[src/rtl/fifo_pkg.sv]
// rtl/fifo_pkg.sv - shared FIFO lane geometry and lane-count type
package fifo_pkg;
    localparam int FIFO_DATA_WIDTH = 8;
    localparam int FIFO_PACK       = 4;
    localparam int FIFO_LANE_CNT_W = $clog2(FIFO_PACK + 1);

    typedef logic [FIFO_LANE_CNT_W-1:0] lane_cnt_t;
endpackage

[src/rtl/fifo_out_reg.sv]
// rtl/fifo_out_reg.sv - packed output word register with valid/ready handshake
module fifo_out_reg #(
    parameter int DATA_WIDTH = 8,
    parameter int PACK       = 4
) (
    input  logic                       clk,
    input  logic                       rst,
    input  logic                       load,
    input  logic [DATA_WIDTH*PACK-1:0] load_data,
    input  logic [PACK-1:0]            load_keep,
    input  logic                       m_ready,
    output logic                       m_valid,
    output logic [DATA_WIDTH*PACK-1:0] m_data,
    output logic [PACK-1:0]            m_keep,
    output logic                       out_free
);
    assign out_free = !m_valid || m_ready;

    // The top only asserts load when out_free, so a pending word is never overwritten.
    always_ff @(posedge clk or negedge rst) begin
        if (!rst) begin
            m_valid <= 1'b0;
            m_data  <= '0;
            m_keep  <= '0;
        end else if (load) begin
            m_valid <= 1'b1;
            m_data  <= load_data;
            m_keep  <= load_keep;
        end else if (m_ready) begin
            m_valid <= 1'b0;
        end
    end
endmodule

[src/rtl/fifo_pack_drain.sv]
// rtl/fifo_pack_drain.sv - packs FIFO lanes into wide words, with flush of partial words
module fifo_pack_drain
    import fifo_pkg::*;
#(
    parameter int DATA_WIDTH = FIFO_DATA_WIDTH,
    parameter int PACK       = FIFO_PACK
) (
    input  logic                         clk,
    input  logic                         rst,
    input  logic                         fifo_empty,
    output logic                         fifo_rd_en,
    input  logic [DATA_WIDTH-1:0]        fifo_dout,
    input  logic                         flush,
    output logic                         m_valid,
    input  logic                         m_ready,
    output logic [DATA_WIDTH*PACK-1:0]   m_data,
    output logic [PACK-1:0]              m_keep,
    output logic [$clog2(PACK+1)-1:0]    fill_level
);
    localparam int CW      = $clog2(PACK + 1);
    localparam int PACK_M1 = PACK - 1;
    localparam logic [CW:0]   PACK_W = PACK[CW:0];
    localparam logic [CW-1:0] LAST   = PACK_M1[CW-1:0];
    localparam logic [CW-1:0] FULL   = PACK[CW-1:0];

    logic                       pend;
    logic                       hold;
    logic                       flush_pend;
    logic [CW-1:0]              fill;
    logic [CW:0]                committed;
    logic [DATA_WIDTH-1:0]      lanes [PACK];
    logic                       out_free;
    logic                       last_cap;
    logic                       full_load;
    logic                       hold_load;
    logic                       flush_accept;
    logic                       flush_fire;
    logic                       load;
    logic [DATA_WIDTH*PACK-1:0] full_word;
    logic [DATA_WIDTH*PACK-1:0] part_word;
    logic [PACK-1:0]            part_keep;
    logic [DATA_WIDTH*PACK-1:0] load_data;
    logic [PACK-1:0]            load_keep;

    assign committed = {1'b0, fill} + {{CW{1'b0}}, pend};
    assign last_cap  = pend && (fill == LAST);
    assign full_load = last_cap && out_free;
    assign hold_load = hold && out_free;

    // While held, fill sits at PACK so committed blocks further reads on its own.
    assign fifo_rd_en = rst && !fifo_empty && !flush_pend &&
                        ((committed < PACK_W) || (last_cap && out_free));

    // A flush landing on a word that is completing anyway is dropped.
    assign flush_accept = flush && !flush_pend && (committed != '0) && !last_cap && !hold;
    assign flush_fire   = flush_pend && !pend && !hold && out_free;
    assign load         = full_load || hold_load || (flush_fire && (fill != '0));

    always_comb begin
        full_word = '0;
        part_word = '0;
        part_keep = '0;
        for (int i = 0; i < PACK; i++) begin
            full_word[i*DATA_WIDTH +: DATA_WIDTH] = (i == PACK - 1 && pend) ? fifo_dout : lanes[i];
            if (i < int'(fill)) begin
                part_word[i*DATA_WIDTH +: DATA_WIDTH] = lanes[i];
                part_keep[i]                          = 1'b1;
            end
        end
    end

    assign load_data = flush_fire ? part_word : full_word;
    assign load_keep = flush_fire ? part_keep : {PACK{1'b1}};

    always_ff @(posedge clk) begin
        for (int i = 0; i < PACK; i++) begin
            if (pend && fill == CW'(i)) begin
                lanes[i] <= fifo_dout;
            end
        end
    end

    always_ff @(posedge clk or negedge rst) begin
        if (!rst) begin
            pend       <= 1'b0;
            fill       <= '0;
            hold       <= 1'b0;
            flush_pend <= 1'b0;
        end else begin
            pend <= fifo_rd_en;
            if (pend) begin
                if (fill == LAST) begin
                    if (out_free) begin
                        fill <= '0;
                    end else begin
                        hold <= 1'b1;
                        fill <= FULL;
                    end
                end else begin
                    fill <= fill + CW'(1);
                end
            end
            if (hold_load) begin
                hold <= 1'b0;
                fill <= '0;
            end
            if (flush_fire) begin
                flush_pend <= 1'b0;
                fill       <= '0;
            end else if (flush_accept) begin
                flush_pend <= 1'b1;
            end
        end
    end

    assign fill_level = fill;

    fifo_out_reg #(
        .DATA_WIDTH (DATA_WIDTH),
        .PACK       (PACK)
    ) u_out_reg (
        .clk       (clk),
        .rst       (rst),
        .load      (load),
        .load_data (load_data),
        .load_keep (load_keep),
        .m_ready   (m_ready),
        .m_valid   (m_valid),
        .m_data    (m_data),
        .m_keep    (m_keep),
        .out_free  (out_free)
    );
endmodule

[config.mk]
export PLATFORM = asap7
export DESIGN_NAME = fifo_pack_drain
export DESIGN_NICKNAME = d
export VERILOG_FILES = /design/src/rtl/fifo_pkg.sv /design/src/rtl/fifo_out_reg.sv /design/src/rtl/fifo_pack_drain.sv
export SDC_FILE = /design/constraint.sdc
export NUM_CORES = 1
export LEC_CHECK = 0
export ABC_AREA = 1
export BUFFER_PORTS_ARGS = -buffer_cell BUFx2_ASAP7_75t_R
export CAP_MARGIN = 10
export CORE_UTILIZATION = 40
export CORNER = BC
export DETAILED_ROUTE_END_ITERATION = 10
export HOLD_SLACK_MARGIN = 6.0
export SLEW_MARGIN = 20
export SYNTH_ARGS = -nofsm -noshare
export SYNTH_HDL_FRONTEND = slang
export SYNTH_SLANG_ARGS = --single-unit
[constraint.sdc]
# times in ps, capacitances in fF
create_clock -name clk -period 200 [get_ports clk]
set_input_delay 40 -clock clk [delete_from_list [all_inputs] [get_ports clk]]
set_output_delay 40 -clock clk [all_outputs]
set_load 10 [all_outputs]
==> results.yml, run 1 <==
status:
  status: "complete, but fails checks"
  violations_in_the_final_reports: "negative setup slack"
grt:
  grt_first_pass_wirelength_um: 1780
  grt_start_max_net_pins: 44
  globalRouteTotalUtil_pct: 7.30
  number_of_global_route_vias_before_repair: 3609
  globalRouteOverflowTotal: 0
floorplanning:
  die_outline_area_sq_um: 195
  core.rowCount: 44
  die_w_um: 14.0
  area_of_the_core_sq_um: 142
  design.portCount: 54
  start_util_pct: 40.4
  die_y_um: 14.0
logic_synthesis:
  synthesis.yosys.warnings: 1
  synth.yosys.seq_area_share_pct: 44.7
  synthesis.instances: 400
  synth.top_cells.by_area: "DFFASRHQNx1 28%, DFFHQNx1 16%, OAI21x1 12%, NAND3x1 10%, INVx1 5.3%"
  avgSynthCellArea_sq_um: 0.143
  post_synthesis_cell_area_sq_um: 57.3
  synth.ff_latch_count: 75
  synth_unique_cells: 26
  synth_top_area_share_pct: 28.4
  yosysTopAreaCell: "DFFASRHQNx1"
cells_and_area:
  fillers: 764
  utilization_pct: 48.3
  nNetsFinal: 530
  num_antenna_cells: 0
  drive_above_1_share_pct: 24.9
  area_growth_syn_to_layout_pct: 19.4
  post_layout_nonfiller_instances: 610
worst_setup_path:
  worstPathArrival_ps: 162
  crit_path_max_incr_delay_ps: 49
  critical_path.startpoint_type: "register"
  critical_path.cell_chain: "INVx3 -> OR4x1 -> AOI21x1 -> BUFx6f"
  path_delay_family: "flip-flops"
  worst-setup-path-type: "register to primary output"
  required_time_worst_endpoint_ps: 160
  setup.worst_path.end_class: "primary output"
  critical_path.slowest_cell: "DFFASRHQNx1"
  crit-reg2reg-launch: "u_out_reg.m_valid$_DFFE_PN0P_"
  worstSetupStartpoint: "flush_pend$_DFFE_PN0P_"
  worstPathBufferInverterCount: 2
  worstPathMaxFanout: 2
sta:
  final.setup_skew_ps: 2.52
  fmaxAchievable_mhz: 4940
  fin_crit_sh_pct: 101
  grt_setup_unrepaired: "true"
  max-slew-margin-rel_pct: 66.5
  count_of_pins_over_their_slew_limit: 0
  worst_setup_slack_after_layout_ps: -2.40
  finalSetupViolations: 1
  worst-slew-pin-transition_ps: 107
  layout_min_cycle_time_ps: 202
  timing_hold_violations_final: 0
placement:
  detailed_place_hpwl_um: 792
  dp_cells: 584
  buffer_ports.inserted: 53
  finalWeightedCongestion: 0.553
clock_tree:
  clkTransAtPathRegs_ps: 16
  insertion_delay_ps: 46
  cts_sinks: 75
  cts_max_level: 3
  hold_buffers: 0
  cts_buffer_depth: 2
  tritoncts: "built"
  number_of_clock_buffers_inserted_by_tritoncts: 9
  root_buffer: "BUFx4"
detailed_routing:
  route.vias.total: 3670
  finalWirelength_um: 1080
  drt_iter0_markers: 63
  drt_drc_violations_left: 0
  avgRoutedWirePerCell_um: 1.77
  drt.antenna.violating_nets: 0
  detail_route.first_pass.iterations: 3
  number_of_vias_per_cell: 6.02
hold_path:
  hp-class: "input pin to register"
  timing.hold.worst.start: "fifo_empty"
power_and_ir_drop:
  totalPowerFinal_mw: 3.19
  switching_share_pct: 46.2
  p_clk_share_pct: 12.3
  power.density_nw_per_um2: 46600
  internal_power_mw: 1.71
  sequentialPowerShare_pct: 32.8
  leakage_nw: 36.9
  total_switching_power_mw: 1.47
  peakVddDrop_mv: 7.33
  combPwrFrac_pct: 54.9
run:
  max_cap_viol_count: 0
## what timing repair did
item,in CTS,in global routing
setup buffers,8,2
pin swaps,2,0
setup endpoints to repair,2,14
resized for setup,6,7
## worst min-delay path, cell delays in order
cell     delay (ps)
BUFx2            10
OR4x1            11
AOI21x1           8
## synth_stat cells
cell / n
AND2x2: 11
AND3x1: 4
AO21x1: 34
AO22x1: 8
AOI211x1: 1
AOI21x1: 3
BUFx12f: 3
BUFx2: 9
BUFx3: 8
BUFx6f: 2
DFFASRHQNx1: 43
DFFHQNx1: 32
INVx1: 69
INVx2: 1
INVx3: 2
INVx4: 1
NAND2x1: 26
NAND2x2: 4
NAND3x1: 36
NAND3x2: 2
NOR2x1: 34
NOR2x2: 4
OAI21x1: 60
OR4x1: 1
TIEHIx1: 1
XNOR2x2: 1
## flip-flops by register name (all words and copies together) (netlist names)
name               cells
fill_level             3
u_out_reg.m_data      32
u_out_reg.m_keep       4
pend                   1
u_out_reg.m_valid      1
hold                   1
lanes                 32
flush_pend             1
## per-layer routing
layer / track usage (%) / routed length (um) / up-vias
M7: 0 / 0 / -
M6: 0 / 0 / 0
M5: 2.54 / 34 / 0
M4: 2.02 / 65 / 46
M3: 14.4 / 534 / 146
M2: 16.6 / 443 / 2023
M1: - / - / 1455
## cell families after synthesis
kind of cell	Yosys count	synth area share, %
compound gates	106	20.1
flops	75	44.7
buf+inv	95	10.0
other cells	1	0.0763
xor+xnor	1	0.280
simple gates	122	24.8
## final timing paths
check	end	cells past startpoint	slack, ps
min	pend$_DFF_PN0_	3	10
max	fifo_rd_en	4	-2
min in group asynchronous	flush_pend$_DFFE_PN0P_	2	17
min reg2reg	u_out_reg.m_data[6]$_DFFE_PN0P_	1	32
max reg2reg	u_out_reg.m_keep[3]$_DFFE_PN0P_	7	6
max in group asynchronous	u_out_reg.m_data[22]$_DFFE_PN0P_	2	153
## layout by cell type, fill, tap and decap left out, drive strengths merged
cell type,instances
AOI211,1
AND2,11
NOR2,38
AO21,34
OAI21,60
BUF,101
NAND2,30
XNOR2,1
NAND3,38
DFFHQN,32
AO22,8
AND3,4
TIEHI,43
DFFASRHQN,43
OR4,1
AOI21,3
INV,74
## power groups by stage
stage	clock (mW)	sequential, mW	combinational [mW]
finish	0.392	1.05	1.75
global route	0.418	1.06	1.83
CTS	0.400	1.05	1.75
detailed placement	0	1.07	1.70
global placement	0	1.07	1.69
floorplan	0	1.06	1.45
## final cells by class
| type | instances | area, sq um | area share, % |
|---|---|---|---|
| tap | 88 | 2.57 | 3.75 |
| inverter | 73 | 3.34 | 4.88 |
| sequential | 75 | 25.6 | 37.5 |
| tie | 43 | 1.88 | 2.75 |
| timing repair buffer | 86 | 7.35 | 10.7 |
| multi-input combinational | 229 | 25.9 | 37.9 |
| clock buffer | 15 | 1.68 | 2.45 |
| clock inverter | 1 | 0.0729 | 0.107 |
## through the flow
stage / instance area [sq um] / setup slack (ps) / hold slack, ps / setup TNS [ps]
5_1_grt: 68.4 / -10.4 / 7.51 / -10.4
2_1_floorplan: 59.2 / 3.68 / 23.1 / 0
3_3_place_gp: 65.4 / 13.4 / 34.2 / 0
3_5_place_dp: 65.4 / 12.7 / 34.3 / 0
4_1_cts: 68.0 / -4.42 / 8.50 / -4.42
6_report: 68.4 / -2.40 / 9.93 / -2.40
Power figures use the tool's default switching activity.
==> run 2, diff against run 1 <==
--- a/config.mk
+++ b/config.mk
@@ -5,14 +5,16 @@
 export SDC_FILE = /design/constraint.sdc
 export NUM_CORES = 1
 export LEC_CHECK = 0
-export ABC_AREA = 1
 export BUFFER_PORTS_ARGS = -buffer_cell BUFx2_ASAP7_75t_R
 export CAP_MARGIN = 10
 export CORE_UTILIZATION = 40
 export CORNER = BC
 export DETAILED_ROUTE_END_ITERATION = 10
 export HOLD_SLACK_MARGIN = 6.0
+export RECOVER_POWER = 50
 export SLEW_MARGIN = 20
 export SYNTH_ARGS = -nofsm -noshare
 export SYNTH_HDL_FRONTEND = slang
+export SYNTH_HIERARCHICAL = 1
+export SYNTH_MINIMUM_KEEP_SIZE = 0
 export SYNTH_SLANG_ARGS = --single-unit
==> results.yml, run 2 <==
sta:
  max-slew-margin-rel_pct: 55.7
  tns_ps: -38.8
  grt_setup_unrepaired: "true"
  worst-slew-pin-transition_ps: 142
  finalSetupViolations: 18
  final.setup_skew_ps: 2.72
  layout_min_cycle_time_ps: 219
  fmaxAchievable_mhz: 4560
  worst_setup_slack_after_layout_ps: -19.1
  timing_hold_violations_final: 0
  fin_crit_sh_pct: 110
  holdWs_ps: 10.3
  count_of_pins_over_their_slew_limit: 0
power_and_ir_drop:
  totalPowerFinal_mw: 3.19
  power.density_nw_per_um2: 47200
  leakage_nw: 41.0
  peakVddDrop_mv: 11.5
worst_setup_path:
  worstPathMaxFanout: 2
  critical_path.startpoint_type: "register"
  setup.worst_path.end_class: "primary output"
  worst-setup-path-type: "register to primary output"
  setup.reg_to_reg.worst_slack_ps: -2
  required_time_worst_endpoint_ps: 160
  reg2reg_depth: 8
  worstPathArrival_ps: 179
floorplanning:
  core.rowCount: 42
  start_util_pct: 41.3
  die_outline_area_sq_um: 186
  die_y_um: 13.6
  die_w_um: 13.6
  area_of_the_core_sq_um: 131
  design.portCount: 54
grt:
  globalRouteOverflowTotal: 0
  globalRouteTotalUtil_pct: 7.43
  grt_start_max_net_pins: 44
  number_of_global_route_vias_before_repair: 3489
  grt_first_pass_wirelength_um: 1710
detailed_routing:
  finalWirelength_um: 1100
  detailroute.wirelength.m3_um: 534
  m4WireLength_um: 86
  detail_route.first_pass.iterations: 3
  dr.max_layer_used: "M5"
  route.vias.total: 3674
  drt.antenna.violating_nets: 0
  drt_drc_violations_left: 0
  drt_iter0_markers: 85
  avgRoutedWirePerCell_um: 1.79
  number_of_vias_per_cell: 5.97
  wirelength_m2_um: 433
clock_tree:
  cts_max_level: 3
  clkTransAtPathRegs_ps: 17
  hold_buffers: 0
  insertion_delay_ps: 47
  cts_buffer_depth: 2
  cts_sinks: 75
  tritoncts: "built"
  root_buffer: "BUFx4"
  number_of_clock_buffers_inserted_by_tritoncts: 9
placement:
  detailed_place_hpwl_um: 734
  buffer_ports.inserted: 53
  finalWeightedCongestion: 0.545
  dp_cells: 571
logic_synthesis:
  synth_async_sr_flop_share_pct: 57.3
  synth_unique_cells: 36
  synth.most_common_cell: "INVx1"
  synthesis.instances: 393
  yosysTopAreaCell: "DFFASRHQNx1"
  synth.yosys.seq_area_share_pct: 47.3
  synthesis.yosys.warnings: 33
  avgSynthCellArea_sq_um: 0.138
  synth.top_cells.by_area: "DFFASRHQNx1 30%, DFFHQNx1 17%, AND2x2 7.4%, AO21x1 6.3%, INVx1 6.1%"
  synth_top_area_share_pct: 30.1
  post_synthesis_cell_area_sq_um: 54.1
  dominantRegCellSynth: "DFFASRHQNx1"
  synth.ff_latch_count: 75
  yosys-top-cells-count: "75 x INVx1, 46 x AND2x2, 43 x DFFASRHQNx1, 39 x AO21x1, 32 x DFFHQNx1"
cells_and_area:
  area_growth_syn_to_layout_pct: 24.6
  fillers: 716
  post_layout_nonfiller_instances: 615
  nNetsFinal: 539
  drive_above_1_share_pct: 46.1
  num_antenna_cells: 0
  layout.cells.most_common: "INVx1"
  largest_registers: "lanes (32), u_out_reg/m_data (32), u_out_reg/m_keep (4)"
  most_frequent_cells_in_the_layout: "74 x INVx1, 53 x BUFx2, 46 x AND2x2"
hold_path:
  min_delay_path_depth: 3
  hp-class: "input pin to register"
status:
  violations_in_the_final_reports: "negative setup slack"
  status: "complete, but fails checks"
run:
  max_cap_viol_count: 0
==> run 2: where the power goes <==
group          switching, mW  total, mW  leakage [nW]  internal [mW]
Sequential             0.129       1.02          9.72          0.888
Clock                  0.201      0.391          1.36          0.190
Combinational           1.03       1.78          29.9          0.749
==> run 2: path summary, 6_finish.rpt <==
path,from,end
setup / recovery,fill_level[0]$_DFFE_PN0P_,fifo_rd_en
hold / removal,flush,flush_pend$_DFFE_PN0P_
setup reg to reg,fill_level[2]$_DFFE_PN0P_,u_out_reg/m_data[13]$_DFFE_PN0P_
hold reg to reg,lanes[3][4]$_DFFE_PP_,lanes[3][4]$_DFFE_PP_
max in group asynchronous,rst,u_out_reg/m_data[4]$_DFFE_PN0P_
min in group asynchronous,rst,u_out_reg/m_data[29]$_DFFE_PN0P_
==> run 2: cell type report <==
type	count	area [sq um]	share of cell area, %
repair buffers	100	9.71	14.4
flip-flops and latches	75	25.6	38.0
multi-input cells	212	21.8	32.3
well taps	84	2.45	3.63
clock buffers	13	1.52	2.25
repair inverters	4	0.437	0.648
tie cells	43	1.88	2.79
clock inverters	3	0.233	0.346
inverters	81	3.83	5.68
==> run 2: per-stage QoR <==
step           worst slack (ps)  util (%)  cell area (sq um)
5_1_grt                   -24.3      51.5               67.5
4_1_cts                   -18.5      50.2               65.8
3_5_place_dp             -0.520      46.9               61.4
3_3_place_gp               2.56      46.9               61.4
6_report                  -19.1      51.5               67.5
2_1_floorplan             0.717         -               56.0
==> run 2: critical path: stages (launching register included) <==
cell and delay (ps):
DFFASRHQNx1 47, BUFx6f 17, OR4x1 29, AND5x1 20
BUFx6f 18
==> run 2: cell families (layout without fill, tap and decap cells) <==
| logic type | Yosys count | after routing | share of synthesized area, % |
|---|---|---|---|
| buffers and inverters | 105 | 201 | 13.0 |
| flip-flops | 75 | 75 | 47.3 |
| other | 2 | 43 | 0.162 |
| XOR/XNOR | 2 | 2 | 0.593 |
| AO/OA/AOI/OAI | 85 | 85 | 15.9 |
| AND/OR/NAND/NOR | 124 | 125 | 23.0 |
==> run 2: per-layer routing <==
metal	vias to the layer above	global-route usage, %
M5	0	3.11
M1	1477	-
M7	-	0
M4	47	2.06
M6	0	0
M2	1967	16.7
M3	183	14.6
==> run 2: what timing repair did <==
| item | CTS | global route |
|---|---|---|
| gates cloned | 5 | 2 |
| setup buffers | 16 | 7 |
| endpoints found under the setup margin | 23 | 33 |
| pin swaps | 7 | 17 |
| gates resized for setup | 30 | 23 |
==> run 3, diff against run 2 <==
--- a/config.mk
+++ b/config.mk
@@ -11,6 +11,7 @@
 export CORNER = BC
 export DETAILED_ROUTE_END_ITERATION = 10
 export HOLD_SLACK_MARGIN = 6.0
+export PLACE_DENSITY = 0.73
 export RECOVER_POWER = 50
 export SLEW_MARGIN = 20
 export SYNTH_ARGS = -nofsm -noshare
==> results.yml, run 3 (same netlist as run 2, synthesis figures left out) <==
status:
  status: "complete, but fails checks"
  violations_in_the_final_reports: "negative setup slack"
clock_tree:
  insertion_delay_ps: 47
  cts_max_level: 3
  cts_buffer_depth: 2
  tritoncts: "built"
  cts_sinks: 75
  clkTransAtPathRegs_ps: 18
  hold_buffers: 0
  root_buffer: "BUFx4"
  number_of_clock_buffers_inserted_by_tritoncts: 9
sta:
  worst_setup_slack_after_layout_ps: -21.2
  grt_setup_unrepaired: "true"
  worst-slew-pin-transition_ps: 146
  finalSetupViolations: 38
  count_of_pins_over_their_slew_limit: 0
  fin_crit_sh_pct: 111
  timing_hold_violations_final: 0
  max-slew-margin-rel_pct: 54.3
  fmaxAchievable_mhz: 4520
  final.setup_skew_ps: 3.34
  layout_min_cycle_time_ps: 221
placement:
  buffer_ports.inserted: 53
  preCtsSetupSlack_ps: 2.47
  finalWeightedCongestion: 0.582
  detailed_place_hpwl_um: 756
detailed_routing:
  number_of_vias_per_cell: 6.05
  drt.antenna.violating_nets: 0
  drt_drc_violations_left: 0
  avgRoutedWirePerCell_um: 1.78
  route.vias.total: 3736
  detail_route.first_pass.iterations: 4
  drt_iter0_markers: 88
  finalWirelength_um: 1100
worst_setup_path:
  worstPathMaxFanout: 4
  crit_path_max_incr_delay_ps: 46
  worstPathArrival_ps: 181
  setup.worst_path.end_class: "primary output"
  required_time_worst_endpoint_ps: 160
  critical_path.slowest_cell: "DFFASRHQNx1"
  critical_path.startpoint_type: "register"
  worst-setup-path-type: "register to primary output"
  critical_path.cell_chain: "BUFx3 -> OR4x1 -> AND5x2 -> BUFx6f"
grt:
  globalRouteOverflowTotal: 0
  grt_start_max_net_pins: 44
  grt_first_pass_wirelength_um: 1670
  globalRouteTotalUtil_pct: 7.28
  number_of_global_route_vias_before_repair: 3449
floorplanning:
  design.portCount: 54
  die_y_um: 13.6
  die_outline_area_sq_um: 186
  die_w_um: 13.6
  area_of_the_core_sq_um: 131
  start_util_pct: 41.3
  core.rowCount: 42
run:
  max_cap_viol_count: 0
power_and_ir_drop:
  leakage_nw: 41.5
  peakVddDrop_mv: 9.67
  power.density_nw_per_um2: 47200
cells_and_area:
  area_growth_syn_to_layout_pct: 25.2
  largest_registers: "lanes (32), u_out_reg/m_data (32), u_out_reg/m_keep (4)"
  fillers: 639
  utilization_pct: 51.7
  num_antenna_cells: 0
  most_frequent_cells_in_the_layout: "75 x INVx1, 55 x BUFx2, 46 x AND2x2"
  nNetsFinal: 542
  drive_above_1_share_pct: 46.8
  layout.cells.most_common: "INVx1"
hold_path:
  hp-class: "input pin to register"
[run 3: cell count changes in the layout (fill, tap and decap cells not counted), sizes merged]
cell / change
OR5: -1
INV: -6
BUF: +10
[run 3: area by class of cell]
cell class	count	area (sq um)	area share, %
clock buffers	15	1.62	2.39
clock inverters	1	0.0729	0.108
inverters	81	3.72	5.49
multi-input cells	211	22.0	32.4
flip-flops and latches	75	25.6	37.8
well taps	84	2.45	3.62
tie cells	43	1.88	2.78
repair buffers	108	10.4	15.4
[run 3: per-layer routing]
layer / routed length [um] / vias to the layer above / track usage, %
M7: 0 / - / 0
M6: 0 / 0 / 0
M5: 50 / 0 / 3.27
M4: 110 / 42 / 1.77
M3: 530 / 235 / 14.3
M2: 407 / 1980 / 16.3
M1: - / 1479 / -
[run 3: path summary, 6_finish.rpt]
kind	slack, ps	start	cells after the start	endpoint
worst max-delay path	-21	fill_level[1]$_DFFE_PN0P_	4	fifo_rd_en
worst min-delay path	11	flush	3	flush_pend$_DFFE_PN0P_
worst max register to register	-16	u_out_reg/m_valid$_DFFE_PN0P_	9	u_out_reg/m_data[21]$_DFFE_PN0P_
worst min register to register	46	lanes[3][3]$_DFFE_PP_	2	lanes[3][3]$_DFFE_PP_
max in group asynchronous	137	rst	2	u_out_reg/m_data[3]$_DFFE_PN0P_
min in group asynchronous	35	rst	2	fill_level[2]$_DFFE_PN0P_
[run 3: timing repair]
item,in CTS,in global routing
resized for setup,7,33
pin swaps,2,5
gates cloned,0,5
setup endpoints to repair,3,40
setup buffers,4,18
[run 3: through the flow]
stage               setup TNS (ps)  hold WS [ps]  instance area, sq um  total power, mW  std cells
detailed placement               0          45.0                  61.9             2.66        575
finish                        -354          10.9                  67.8             3.20        618
floorplan                        0          23.1                  56.0             2.44        434
global route                  -496          9.29                  67.8             3.30        618
global placement                 0          44.6                  61.9             2.64        575
CTS                          -31.4          9.43                  64.2             3.04        595
[run 3: critical path: cells and delay by family (launching register included)]
| kind | cells | cell delay (ps) |
|---|---|---|
| flip-flops | 1 | 46 |
| buffers and inverters | 2 | 36 |
| AND/OR/NAND/NOR | 2 | 51 |
[run 3: where the power goes]
group,internal (mW),switching (mW)
sequential,0.888,0.132
combinational,0.777,1.02
clock,0.191,0.190
